--- src/rtl/f32_pkg.sv ---
// f32_pkg: shared binary32 types, FSM states and constants
// for the f32_acc accumulator.
package f32_pkg;

    typedef struct packed {
        logic       sign;
        logic [7:0] exp;
        logic [22:0] man;
    } f32_t;

    typedef enum logic [2:0] {
        S_IDLE,
        S_UNPACK,
        S_ALIGN,
        S_ADD,
        S_NORM,
        S_ROUND
    } state_e;

    localparam int          F32_BIAS    = 127;
    localparam logic [7:0]  F32_EMAX    = 8'(2 * F32_BIAS + 1);
    localparam logic [31:0] F32_QNAN    = 32'h7FC0_0000;
    localparam logic [31:0] F32_POS_INF = 32'h7F80_0000;

endpackage

--- src/rtl/f32_lzc.sv ---
// f32_lzc: 28-bit leading-zero counter; returns 28 for
// an all-zero input.
module f32_lzc (
    input  logic [27:0] data_i,
    output logic [4:0]  lzc_o
);

    // scan upward so the highest set bit wins
    always_comb begin
        lzc_o = 5'd28;
        for (int i = 0; i < 28; i++) begin
            if (data_i[i]) lzc_o = 5'(27 - i);
        end
    end

endmodule

--- src/rtl/f32_acc.sv ---
// f32_acc: six-cycle binary32 accumulator, RNE rounding,
// sticky flags. F32_ACC_COUNT_EN adds a result counter.
module f32_acc
    import f32_pkg::*;
(
    input  logic        clk,
    input  logic        rst_n,
    input  logic        clear,
    input  logic        in_valid,
    input  logic [31:0] in_data,
    input  logic        in_underflow,
    input  logic        in_overflow,
    output logic        in_ready,
    output logic        done,
    output logic [31:0] sum_o,
    output logic        underflow_o,
    output logic        overflow_o,
    output logic        lost_o
`ifdef F32_ACC_COUNT_EN
    ,
    output logic [15:0] count_o
`endif
);

    state_e state_q, state_d;
    logic   done_q, done_d;
    logic   accept;

    f32_t        b_q;
    logic [31:0] sum_q;
    logic        of_q, uf_q, lost_q;

    logic        as_q, bs_q;
    logic [7:0]  ae_q, be_q;
    logic [23:0] am_q, bm_q;
    logic        spec_q;
    logic [31:0] specv_q;

    logic        sign_q, sub_q;
    logic [7:0]  exp_q;
    logic [26:0] big_q, sml_q;
    logic [27:0] add_q;

    logic signed [9:0] nexp_q;
    logic [26:0]       nman_q;
    logic              nzero_q;

    f32_t        ua, ub;
    logic        a_nan, b_nan, a_inf, b_inf;
    logic        a_big;
    logic [7:0]  diff;
    logic [53:0] ext;
    logic [26:0] sml_d;
    logic [4:0]  lzc;
    logic [27:0] norm;
    logic        rup;
    logic [24:0] m25;
    logic signed [9:0] e_r;
    logic [31:0] res;
    logic        r_of, r_uf;

    assign accept   = (state_q == S_IDLE) && in_valid;
    assign sum_o    = sum_q;
    assign done     = done_q;
    assign overflow_o  = of_q;
    assign underflow_o = uf_q;
    assign lost_o   = lost_q;

    // FSM state register
    always_ff @(posedge clk or negedge rst_n) begin
        if (!rst_n) state_q <= S_IDLE;
        else        state_q <= state_d;
    end

    // FSM next state: fixed walk, clear aborts
    always_comb begin
        state_d = state_q;
        unique case (state_q)
            S_IDLE:   if (in_valid) state_d = S_UNPACK;
            S_UNPACK: state_d = S_ALIGN;
            S_ALIGN:  state_d = S_ADD;
            S_ADD:    state_d = S_NORM;
            S_NORM:   state_d = S_ROUND;
            S_ROUND:  state_d = S_IDLE;
            default:  state_d = S_IDLE;
        endcase
        if (clear && state_q != S_IDLE) state_d = S_IDLE;
    end

    // FSM outputs
    always_comb begin
        in_ready = (state_q == S_IDLE);
        done_d   = (state_q == S_ROUND) && !clear;
    end

    // done pulse register
    always_ff @(posedge clk or negedge rst_n) begin
        if (!rst_n) done_q <= 1'b0;
        else        done_q <= done_d;
    end

    // unpack: flush subnormals, hidden bit, specials
    always_comb begin
        ua    = f32_t'(sum_q);
        ub    = b_q;
        a_nan = (ua.exp == F32_EMAX) && (ua.man != '0);
        b_nan = (ub.exp == F32_EMAX) && (ub.man != '0);
        a_inf = (ua.exp == F32_EMAX) && (ua.man == '0);
        b_inf = (ub.exp == F32_EMAX) && (ub.man == '0);
    end

    // align: order by magnitude, shift with sticky
    always_comb begin
        a_big = {ae_q, am_q} >= {be_q, bm_q};
        diff  = a_big ? ae_q - be_q : be_q - ae_q;
        ext   = {(a_big ? bm_q : am_q), 30'b0} >> diff;
        if (diff >= 8'd27) begin
            sml_d = {26'b0, (a_big ? bm_q : am_q) != '0};
        end else begin
            sml_d = ext[53:27];
            sml_d[0] = ext[27] | (ext[26:0] != '0);
        end
    end

    f32_lzc u_lzc (
        .data_i (add_q),
        .lzc_o  (lzc)
    );

    assign norm = add_q << lzc;

    // round to nearest even and range check
    always_comb begin
        rup  = nman_q[2] & (nman_q[1] | nman_q[0] | nman_q[3]);
        m25  = {1'b0, nman_q[26:3]} + 25'(rup);
        e_r  = nexp_q + (m25[24] ? 10'sd1 : 10'sd0);
        r_of = 1'b0;
        r_uf = 1'b0;
        if (spec_q) begin
            res = specv_q;
        end else if (nzero_q) begin
            res = 32'h0;
        end else if (e_r >= 10'sd255) begin
            res  = F32_POS_INF | {sign_q, 31'b0};
            r_of = 1'b1;
        end else if (e_r <= 10'sd0) begin
            res  = {sign_q, 31'b0};
            r_uf = 1'b1;
        end else begin
            res = {sign_q, e_r[7:0],
                   m25[24] ? m25[23:1] : m25[22:0]};
        end
    end

    // datapath stage registers
    always_ff @(posedge clk or negedge rst_n) begin
        if (!rst_n) begin
            b_q     <= '0;
            as_q    <= 1'b0;
            bs_q    <= 1'b0;
            ae_q    <= '0;
            be_q    <= '0;
            am_q    <= '0;
            bm_q    <= '0;
            spec_q  <= 1'b0;
            specv_q <= '0;
            sign_q  <= 1'b0;
            sub_q   <= 1'b0;
            exp_q   <= '0;
            big_q   <= '0;
            sml_q   <= '0;
            add_q   <= '0;
            nexp_q  <= '0;
            nman_q  <= '0;
            nzero_q <= 1'b0;
        end else begin
            unique case (state_q)
                S_IDLE: if (in_valid) b_q <= f32_t'(in_data);
                S_UNPACK: begin
                    as_q <= ua.sign;
                    bs_q <= ub.sign;
                    ae_q <= ua.exp;
                    be_q <= ub.exp;
                    am_q <= (ua.exp == '0) ? '0 : {1'b1, ua.man};
                    bm_q <= (ub.exp == '0) ? '0 : {1'b1, ub.man};
                    spec_q  <= 1'b1;
                    if (a_nan || b_nan ||
                        (a_inf && b_inf && ua.sign != ub.sign))
                        specv_q <= F32_QNAN;
                    else if (a_inf)
                        specv_q <= {ua.sign, F32_POS_INF[30:0]};
                    else if (b_inf)
                        specv_q <= {ub.sign, F32_POS_INF[30:0]};
                    else if (ua.exp == '0 && ub.exp == '0)
                        specv_q <= {ua.sign & ub.sign, 31'b0};
                    else
                        spec_q <= 1'b0;
                end
                S_ALIGN: begin
                    sign_q <= a_big ? as_q : bs_q;
                    exp_q  <= a_big ? ae_q : be_q;
                    big_q  <= {(a_big ? am_q : bm_q), 3'b0};
                    sml_q  <= sml_d;
                    sub_q  <= as_q ^ bs_q;
                end
                S_ADD: begin
                    add_q <= sub_q ? {1'b0, big_q} - {1'b0, sml_q}
                                   : {1'b0, big_q} + {1'b0, sml_q};
                end
                S_NORM: begin
                    nzero_q <= (add_q == '0);
                    nexp_q  <= $signed({2'b0, exp_q}) + 10'sd1
                             - $signed({5'b0, lzc});
                    nman_q  <= {norm[27:2], norm[1] | norm[0]};
                end
                default: ;
            endcase
        end
    end

    // running sum and sticky flags
    always_ff @(posedge clk or negedge rst_n) begin
        if (!rst_n) begin
            sum_q  <= '0;
            of_q   <= 1'b0;
            uf_q   <= 1'b0;
            lost_q <= 1'b0;
        end else if (clear) begin
            sum_q  <= '0;
            of_q   <= accept & in_overflow;
            uf_q   <= accept & in_underflow;
            lost_q <= 1'b0;
        end else begin
            if (accept) begin
                of_q <= of_q | in_overflow;
                uf_q <= uf_q | in_underflow;
            end
            if (in_valid && state_q != S_IDLE) lost_q <= 1'b1;
            if (state_q == S_ROUND) begin
                sum_q <= res;
                of_q  <= of_q | r_of;
                uf_q  <= uf_q | r_uf;
            end
        end
    end

`ifdef F32_ACC_COUNT_EN
    logic [15:0] cnt_q;

    // result counter, saturating
    always_ff @(posedge clk or negedge rst_n) begin
        if (!rst_n)
            cnt_q <= '0;
        else if (clear)
            cnt_q <= accept ? 16'd1 : 16'd0;
        else if (done_d && cnt_q != 16'hFFFF)
            cnt_q <= cnt_q + 16'd1;
    end

    assign count_o = cnt_q;
`endif

endmodule

--- config.mk ---
export PLATFORM = asap7
export DESIGN_NAME = f32_acc
export DESIGN_NICKNAME = d
export VERILOG_FILES = /design/src/rtl/f32_pkg.sv /design/src/rtl/f32_lzc.sv /design/src/rtl/f32_acc.sv
export SDC_FILE = /design/constraint.sdc
export NUM_CORES = 1
export LEC_CHECK = 0
export BUFFER_PORTS_ARGS = -buffer_cell BUFx4_ASAP7_75t_R
export CAP_MARGIN = 30
export CORE_MARGIN = 0.75
export CORE_UTILIZATION = 35
export CORNER = BC
export DETAILED_ROUTE_END_ITERATION = 12
export GPL_TIMING_DRIVEN = 0
export PLACE_DENSITY = 0.53
export SYNTH_ARGS = -nofsm -noshare
export SYNTH_HDL_FRONTEND = slang
export SYNTH_HIERARCHICAL = 1
export SYNTH_MINIMUM_KEEP_SIZE = 0
export SYNTH_SLANG_ARGS = --single-unit
--- constraint.sdc ---
# times in ps, capacitances in fF
create_clock -name clk -period 1476 [get_ports clk]
set_clock_uncertainty 20 [all_clocks]
set_input_delay 295.2 -clock clk [delete_from_list [all_inputs] [get_ports clk]]
set_output_delay 295.2 -clock clk [all_outputs]
set_load 5 [all_outputs]
==> results of run 1 <==
[cell families after synthesis]
logic type                 Yosys count  synth area share, %
AOI/OAI and AO/OA                  794                 29.4
xor gates and xnor gates            97                 5.09
adders and majority gates           56                 2.57
buffers and inverters              436                 7.90
DFF                                268                 33.2
other                                1               0.0143
and+or+nand+nor                    733                 21.9
[cell type report]
class | instances | area [um2] | share of cell area [%]
tap | 273 | 7.96 | 2.33
sequential | 268 | 102 | 29.7
timing repair buffer | 76 | 8.24 | 2.41
clock inverter | 9 | 1.79 | 0.525
inverter | 266 | 11.6 | 3.41
tie | 268 | 11.7 | 3.43
multi-input combinational | 1680 | 180 | 52.8
buffer | 170 | 12.6 | 3.68
clock buffer | 20 | 5.55 | 1.63
[synthesized netlist by cell type, types with 50 or more instances]
master,n
BUFx2,167
INVx1,266
AO21x1,232
AND2x2,110
OA211x2,133
DFFASRHQNx1,268
NAND2x1,182
AND3x1,64
AO22x1,50
OAI21x1,81
OA21x2,115
OR3x1,114
OR2x2,70
NOR2x1,80
XNOR2x2,74
[metal layers]
metal / up-vias / track usage (%) / part of all wire (%)
M2: 14300 / 26.1 / 40
M4: 131 / 2.10 / 8.4
M5: 0 / 1.47 / 1.9
M1: 8868 / - / -
M6: 0 / 0 / 0
M3: 1338 / 22.0 / 49
M7: - / 0 / 0
[worst register-to-register path, stage by stage, from the launching register on]
cell and delay [ps]:
DFFASRHQNx1 54, OR5x1 51, OR5x1 50, OR4x2 45, OR5x1 53, OR3x1 40, OR4x1 40, OR3x1 32
OR2x2 25, NOR3x1 17, OR2x6 22, AND5x2 36, BUFx6f 21, AND3x1 24, AO21x2 15
[worst min-delay path by stage]
stage | from | end | slack, ps
after global placement | bm_q[0] | bm_q[0] | 18
after detailed placement | bm_q[0] | bm_q[0] | 20
final | nman_q[0] | nman_q[0] | 20
after floorplan | bm_q[0] | bm_q[0] | 17
after global routing | bm_q[0] | bm_q[0] | 21
after CTS | bm_q[0] | bm_q[0] | 20
[through the flow]
step	hold slack, ps	instance area (um2)	std cells	worst slack [ps]	util (%)
6_report	20.4	342	3030	918	39.3
5_1_grt	20.9	342	3030	910	39.3
2_1_floorplan	16.9	318	2652	971	-
3_3_place_gp	18.2	333	2999	915	38.4
3_5_place_dp	20.1	334	3001	931	38.4
4_1_cts	20.2	342	3030	924	39.3
[state kept, by name, summed over array words and instances (netlist names), 3 cells and up]
register and flops:
add_q 28, state_q 3, nexp_q 10, sum_o 32
sml_q 27, am_q 24, bm_q 24, exp_q 8
specv_q 3, ae_q 8, b_q 32, nman_q 27
be_q 8, big_q 24
==> impl_metrics.csv, run 1 <==
group,metric,value,unit
floorplanning,die_area,966,um2
synthesis,syn_area,306,um2
critical_path,required,1510,ps
synthesis,yosys-top-cells-area,"DFFASRHQNx1, AO21x1, NAND2x1",
routing,final_antenna_net_count,0,
final_layout,fillers,4374,
routing,wl_m2,3540,um
routing,remaining_drc_errors,0,
routing,routed-wl-m3,4360,um
synthesis,synth_warnings,33,
final_layout,area_growth,11.5,%
clocking,clk_path_buf_depth,3,
place,hpwl,7020,um
routing,wl_m4,743,um
critical_path,path_common_cell,"OR5x1",
synthesis,synth.top_cell.area_share,33.2,%
clocking,cts_hold_buf,0,
final_layout,finalNetCount,2792,
routing,wl_per_cell,2.91,um
synthesis,ys.flop_type,"DFFASRHQNx1",
critical_path,crit_chain,"OR5x1, OR5x1, OR4x2, OR5x1, OR3x1, OR4x1, OR3x1, OR2x2, NOR3x1, OR2x6, AND5x2, BUFx6f, AND3x1, AO21x2",
global_route,grt_pass1_vias,21400,
clocking,cts_tree,"done",
critical_path,critPathLaunchType,"flop",
critical_path,rr_worst_depth,14,
place,io_buffers,74,
routing,totalWireLength,8810,um
sta,period_minus_slack,558,ps
min_path,min_path_type,"reg2reg",
sta,fmax,1.79,GHz
global_route,grtUsageTotal,10.6,%
floorplanning,row_count,109,
final_layout,final_layout_size_suffix_gt1_share,32.8,%
critical_path,path_delay_family,"simple AND/OR/NAND/NOR gates",
sta,relSlewSlack,32.7,%
clocking,ctsResizeCount,0,
floorplanning,start_util,35.2,%
final_layout,antennaDiodeCount,0,
critical_path,path_max_fanout,10,
critical_path,crit_start,"nman_q[5]",
global_route,globalRoute.totalOverflow,0,
sta,maxSlewViolCount,0,
floorplanning,die_w,31.1,um
final_layout,final_cell_mix,"DFFASRHQNx1, TIEHIx1, INVx1, AO21x1, NAND2x1",
clocking,clock_sinks,268,
critical_path,critical_path_class,"reg2reg",
clocking,htree_levels,1,
sta,finalHoldViolations,0,
run_status,status,"finished, final reports clean",
synthesis,synth_top_area_cell,"DFFASRHQNx1",
routing,vias,24600,
sta,fin_crit_sh,37.8,%
critical_path,cp.depth,14,
critical_path,timing.reg2reg.setup_slack,918,ps
clocking,clock_latency,72,ps
sta,worst_slew_pin_slew,215,ps
routing,drtIter0Drc,568,
critical_path,critical_path.max_stage_delay,54,ps
critical_path,r2r_end,"sum_o[16]",
floorplanning,die_y,31.1,um
critical_path,r2r_start,"nman_q[5]",
clocking,postCtsSetupBuffers,0,
synthesis,avgSynthCellArea,0.128,um2
global_route,grt_max_degree,95,
synthesis,synthArstFlopShare,100,%
critical_path,end_kind,"flop",
clocking,cts.clk_slew.worst_paths,14,ps
floorplanning,boundaryPins,75,
min_path,hold_depth,1,
synthesis,ys_ff_latch,268,
critical_path,critPathArrivalTime,593,ps
clocking,numCtsBuffers,17,
global_route,grt_pass1_wl,12900,um
synthesis,yosysUniqueCellTypes,47,
floorplanning,fp.coreArea,869,um2
clocking,cts_root_buffer,"BUFx8",
synthesis,syn_inst,2385,
critical_path,cp_num_buf_inv,1,
routing,drt-vias-per-instance,8.13,
synthesis,seq_area_frac_synth,33.2,%
routing,dr.pass1.iters,4,
sta,rsz0062_at_grt,"no",
run,maxCapViolations,0,
critical_path,worstSetupEndpoint,"sum_o[16]",
critical_path,worst_path_max_delay_cell,"DFFASRHQNx1",
place,gp_congestion,0.611,
sta,finalSetupViolCount,0,
sta,fin_tns_setup,0,ps
Power of run 1 is left out: the tool's default activity adds up to more than one toggle a clock period on the data nets, which glitch-free logic cannot reach.
==> inputs of run 2 (changes only) <==
==> constraint.sdc (replaced) <==
# times in ps, capacitances in fF
create_clock -name clk -period 566 [get_ports clk]
set_clock_uncertainty 20 [all_clocks]
set_input_delay 113.2 -clock clk [delete_from_list [all_inputs] [get_ports clk]]
set_output_delay 113.2 -clock clk [all_outputs]
set_load 5 [all_outputs]
==> run 2 against run 1 <==
  * Global-route usage stayed put
  * Core utilization hardly changed
  * Fmax is 0.54% higher
  * Wire length hardly changed
  * Non-clock buffer count stayed put
  * Final cell count stayed put
  * Sequential share of layout area hardly changed
  * Critical endpoint unchanged
==> impl_metrics.csv, run 2 (synthesis gave the netlist of run 1 again) <==
group,metric,value,unit
run_status,status,"finished, final reports clean",
critical_path,crit_chain,"OR5x1, OR5x1, OR4x2, OR5x2, OR3x1, OR4x1, OR3x1, OR2x2, NOR3x1, OR2x6, AND5x2, BUFx6f, AND3x1, AO21x2",
clocking,postCtsSetupBuffers,0,
clocking,numCtsBuffers,17,
sta,fmax,1.80,GHz
critical_path,critical_path.max_stage_delay,54,ps
place,dp_slack,20.6,ps
floorplanning,start_util,35.2,%
place,gp_congestion,0.611,
sta,finalSetupViolCount,0,
routing,vias,24600,
floorplanning,die_y,31.1,um
run,maxCapViolations,0,
routing,drtIter0Drc,562,
critical_path,worst_path_max_delay_cell,"DFFASRHQNx1",
sta,maxSlewViolCount,0,
floorplanning,die_w,31.1,um
clocking,htree_levels,1,
critical_path,critical_path_class,"reg2reg",
final_layout,final_layout_size_suffix_gt1_share,32.8,%
final_layout,final_cell_mix,"DFFASRHQNx1, TIEHIx1, INVx1, AO21x1, NAND2x1",
global_route,grt_pass1_wl,12900,um
sta,period_minus_slack,555,ps
clocking,clock_sinks,268,
critical_path,critPathArrivalTime,590,ps
sta,fin_tns_setup,0,ps
critical_path,cp_num_buf_inv,1,
sta,worst_slew_pin_slew,232,ps
final_layout,finalNetCount,2792,
floorplanning,fp.coreArea,869,um2
routing,drt-vias-per-instance,8.13,
clocking,cts_tree,"done",
final_layout,fin_cells,3030,
clocking,clk_path_buf_depth,3,
floorplanning,boundaryPins,75,
sta,rsz0062_at_grt,"no",
floorplanning,row_count,109,
critical_path,critPathLaunchType,"flop",
critical_path,path_delay_family,"simple AND/OR/NAND/NOR gates",
clocking,ctsResizeCount,0,
final_layout,fin_util,39.3,%
place,hpwl,7020,um
critical_path,end_kind,"flop",
clocking,cts.clk_slew.worst_paths,13,ps
floorplanning,die_area,966,um2
routing,wl_per_cell,2.91,um
routing,remaining_drc_errors,0,
sta,finalHoldViolations,0,
global_route,grt_pass1_vias,21400,
critical_path,required,600,ps
routing,final_antenna_net_count,0,
routing,dr.pass1.iters,4,
global_route,grtUsageTotal,10.6,%
final_layout,fillers,4373,
global_route,grt_max_degree,95,
clocking,cts_root_buffer,"BUFx8",
routing,totalWireLength,8810,um
min_path,min_path_type,"reg2reg",
clocking,clock_latency,72,ps
place,place_inst,3001,
place,io_buffers,74,
global_route,globalRoute.totalOverflow,0,
clocking,cts_hold_buf,0,
final_layout,antennaDiodeCount,0,
sta,fin_crit_sh,98.1,%
critical_path,path_max_fanout,10,
sta,relSlewSlack,27.6,%
sta,worst_slack,10.6,ps
final_layout,area_growth,11.5,%
run 2: routing by layer:
metal / global-route usage (%) / vias up / wire, um
M1: - / 8868 / -
M3: 22.0 / 1339 / 4360
M4: 2.10 / 135 / 746
M5: 1.47 / 0 / 168
M7: 0 / - / 0
M6: 0 / 0 / 0
M2: 26.1 / 14300 / 3530
run 2: layout make-up:
| cell class | instances | area, um2 | share of cell area [%] |
|---|---|---|---|
| clock inverters | 9 | 1.79 | 0.525 |
| plain buffers | 170 | 12.6 | 3.68 |
| well taps | 273 | 7.96 | 2.33 |
| flip-flops and latches | 268 | 102 | 29.7 |
| multi-input cells | 1680 | 180 | 52.8 |
| clock buffers | 20 | 5.55 | 1.63 |
| repair buffers | 76 | 8.24 | 2.41 |
| inverters | 266 | 11.6 | 3.41 |
| tie cells | 268 | 11.7 | 3.43 |
run 2: through the flow:
step	cell area, um2	hold WS, ps
final	342	20.4
after global routing	342	20.9
after CTS	342	20.2
after detailed placement	334	20.1
after global placement	333	18.2
after floorplan	318	16.9
run 2: path summary, 6_finish.rpt:
check	startpoint	to	slack [ps]	cells after the start
worst max-delay path	nman_q[5]	sum_o[16]	11	14
worst min-delay path	nman_q[0]	nman_q[0]	20	1
worst max register to register	nman_q[5]	sum_o[16]	11	14
worst min register to register	nman_q[0]	nman_q[0]	20	1
max in group asynchronous	rst_n	bm_q[14]	275	3
min in group asynchronous	rst_n	nman_q[21]	32	1
Power of run 2 is left out for the same reason.
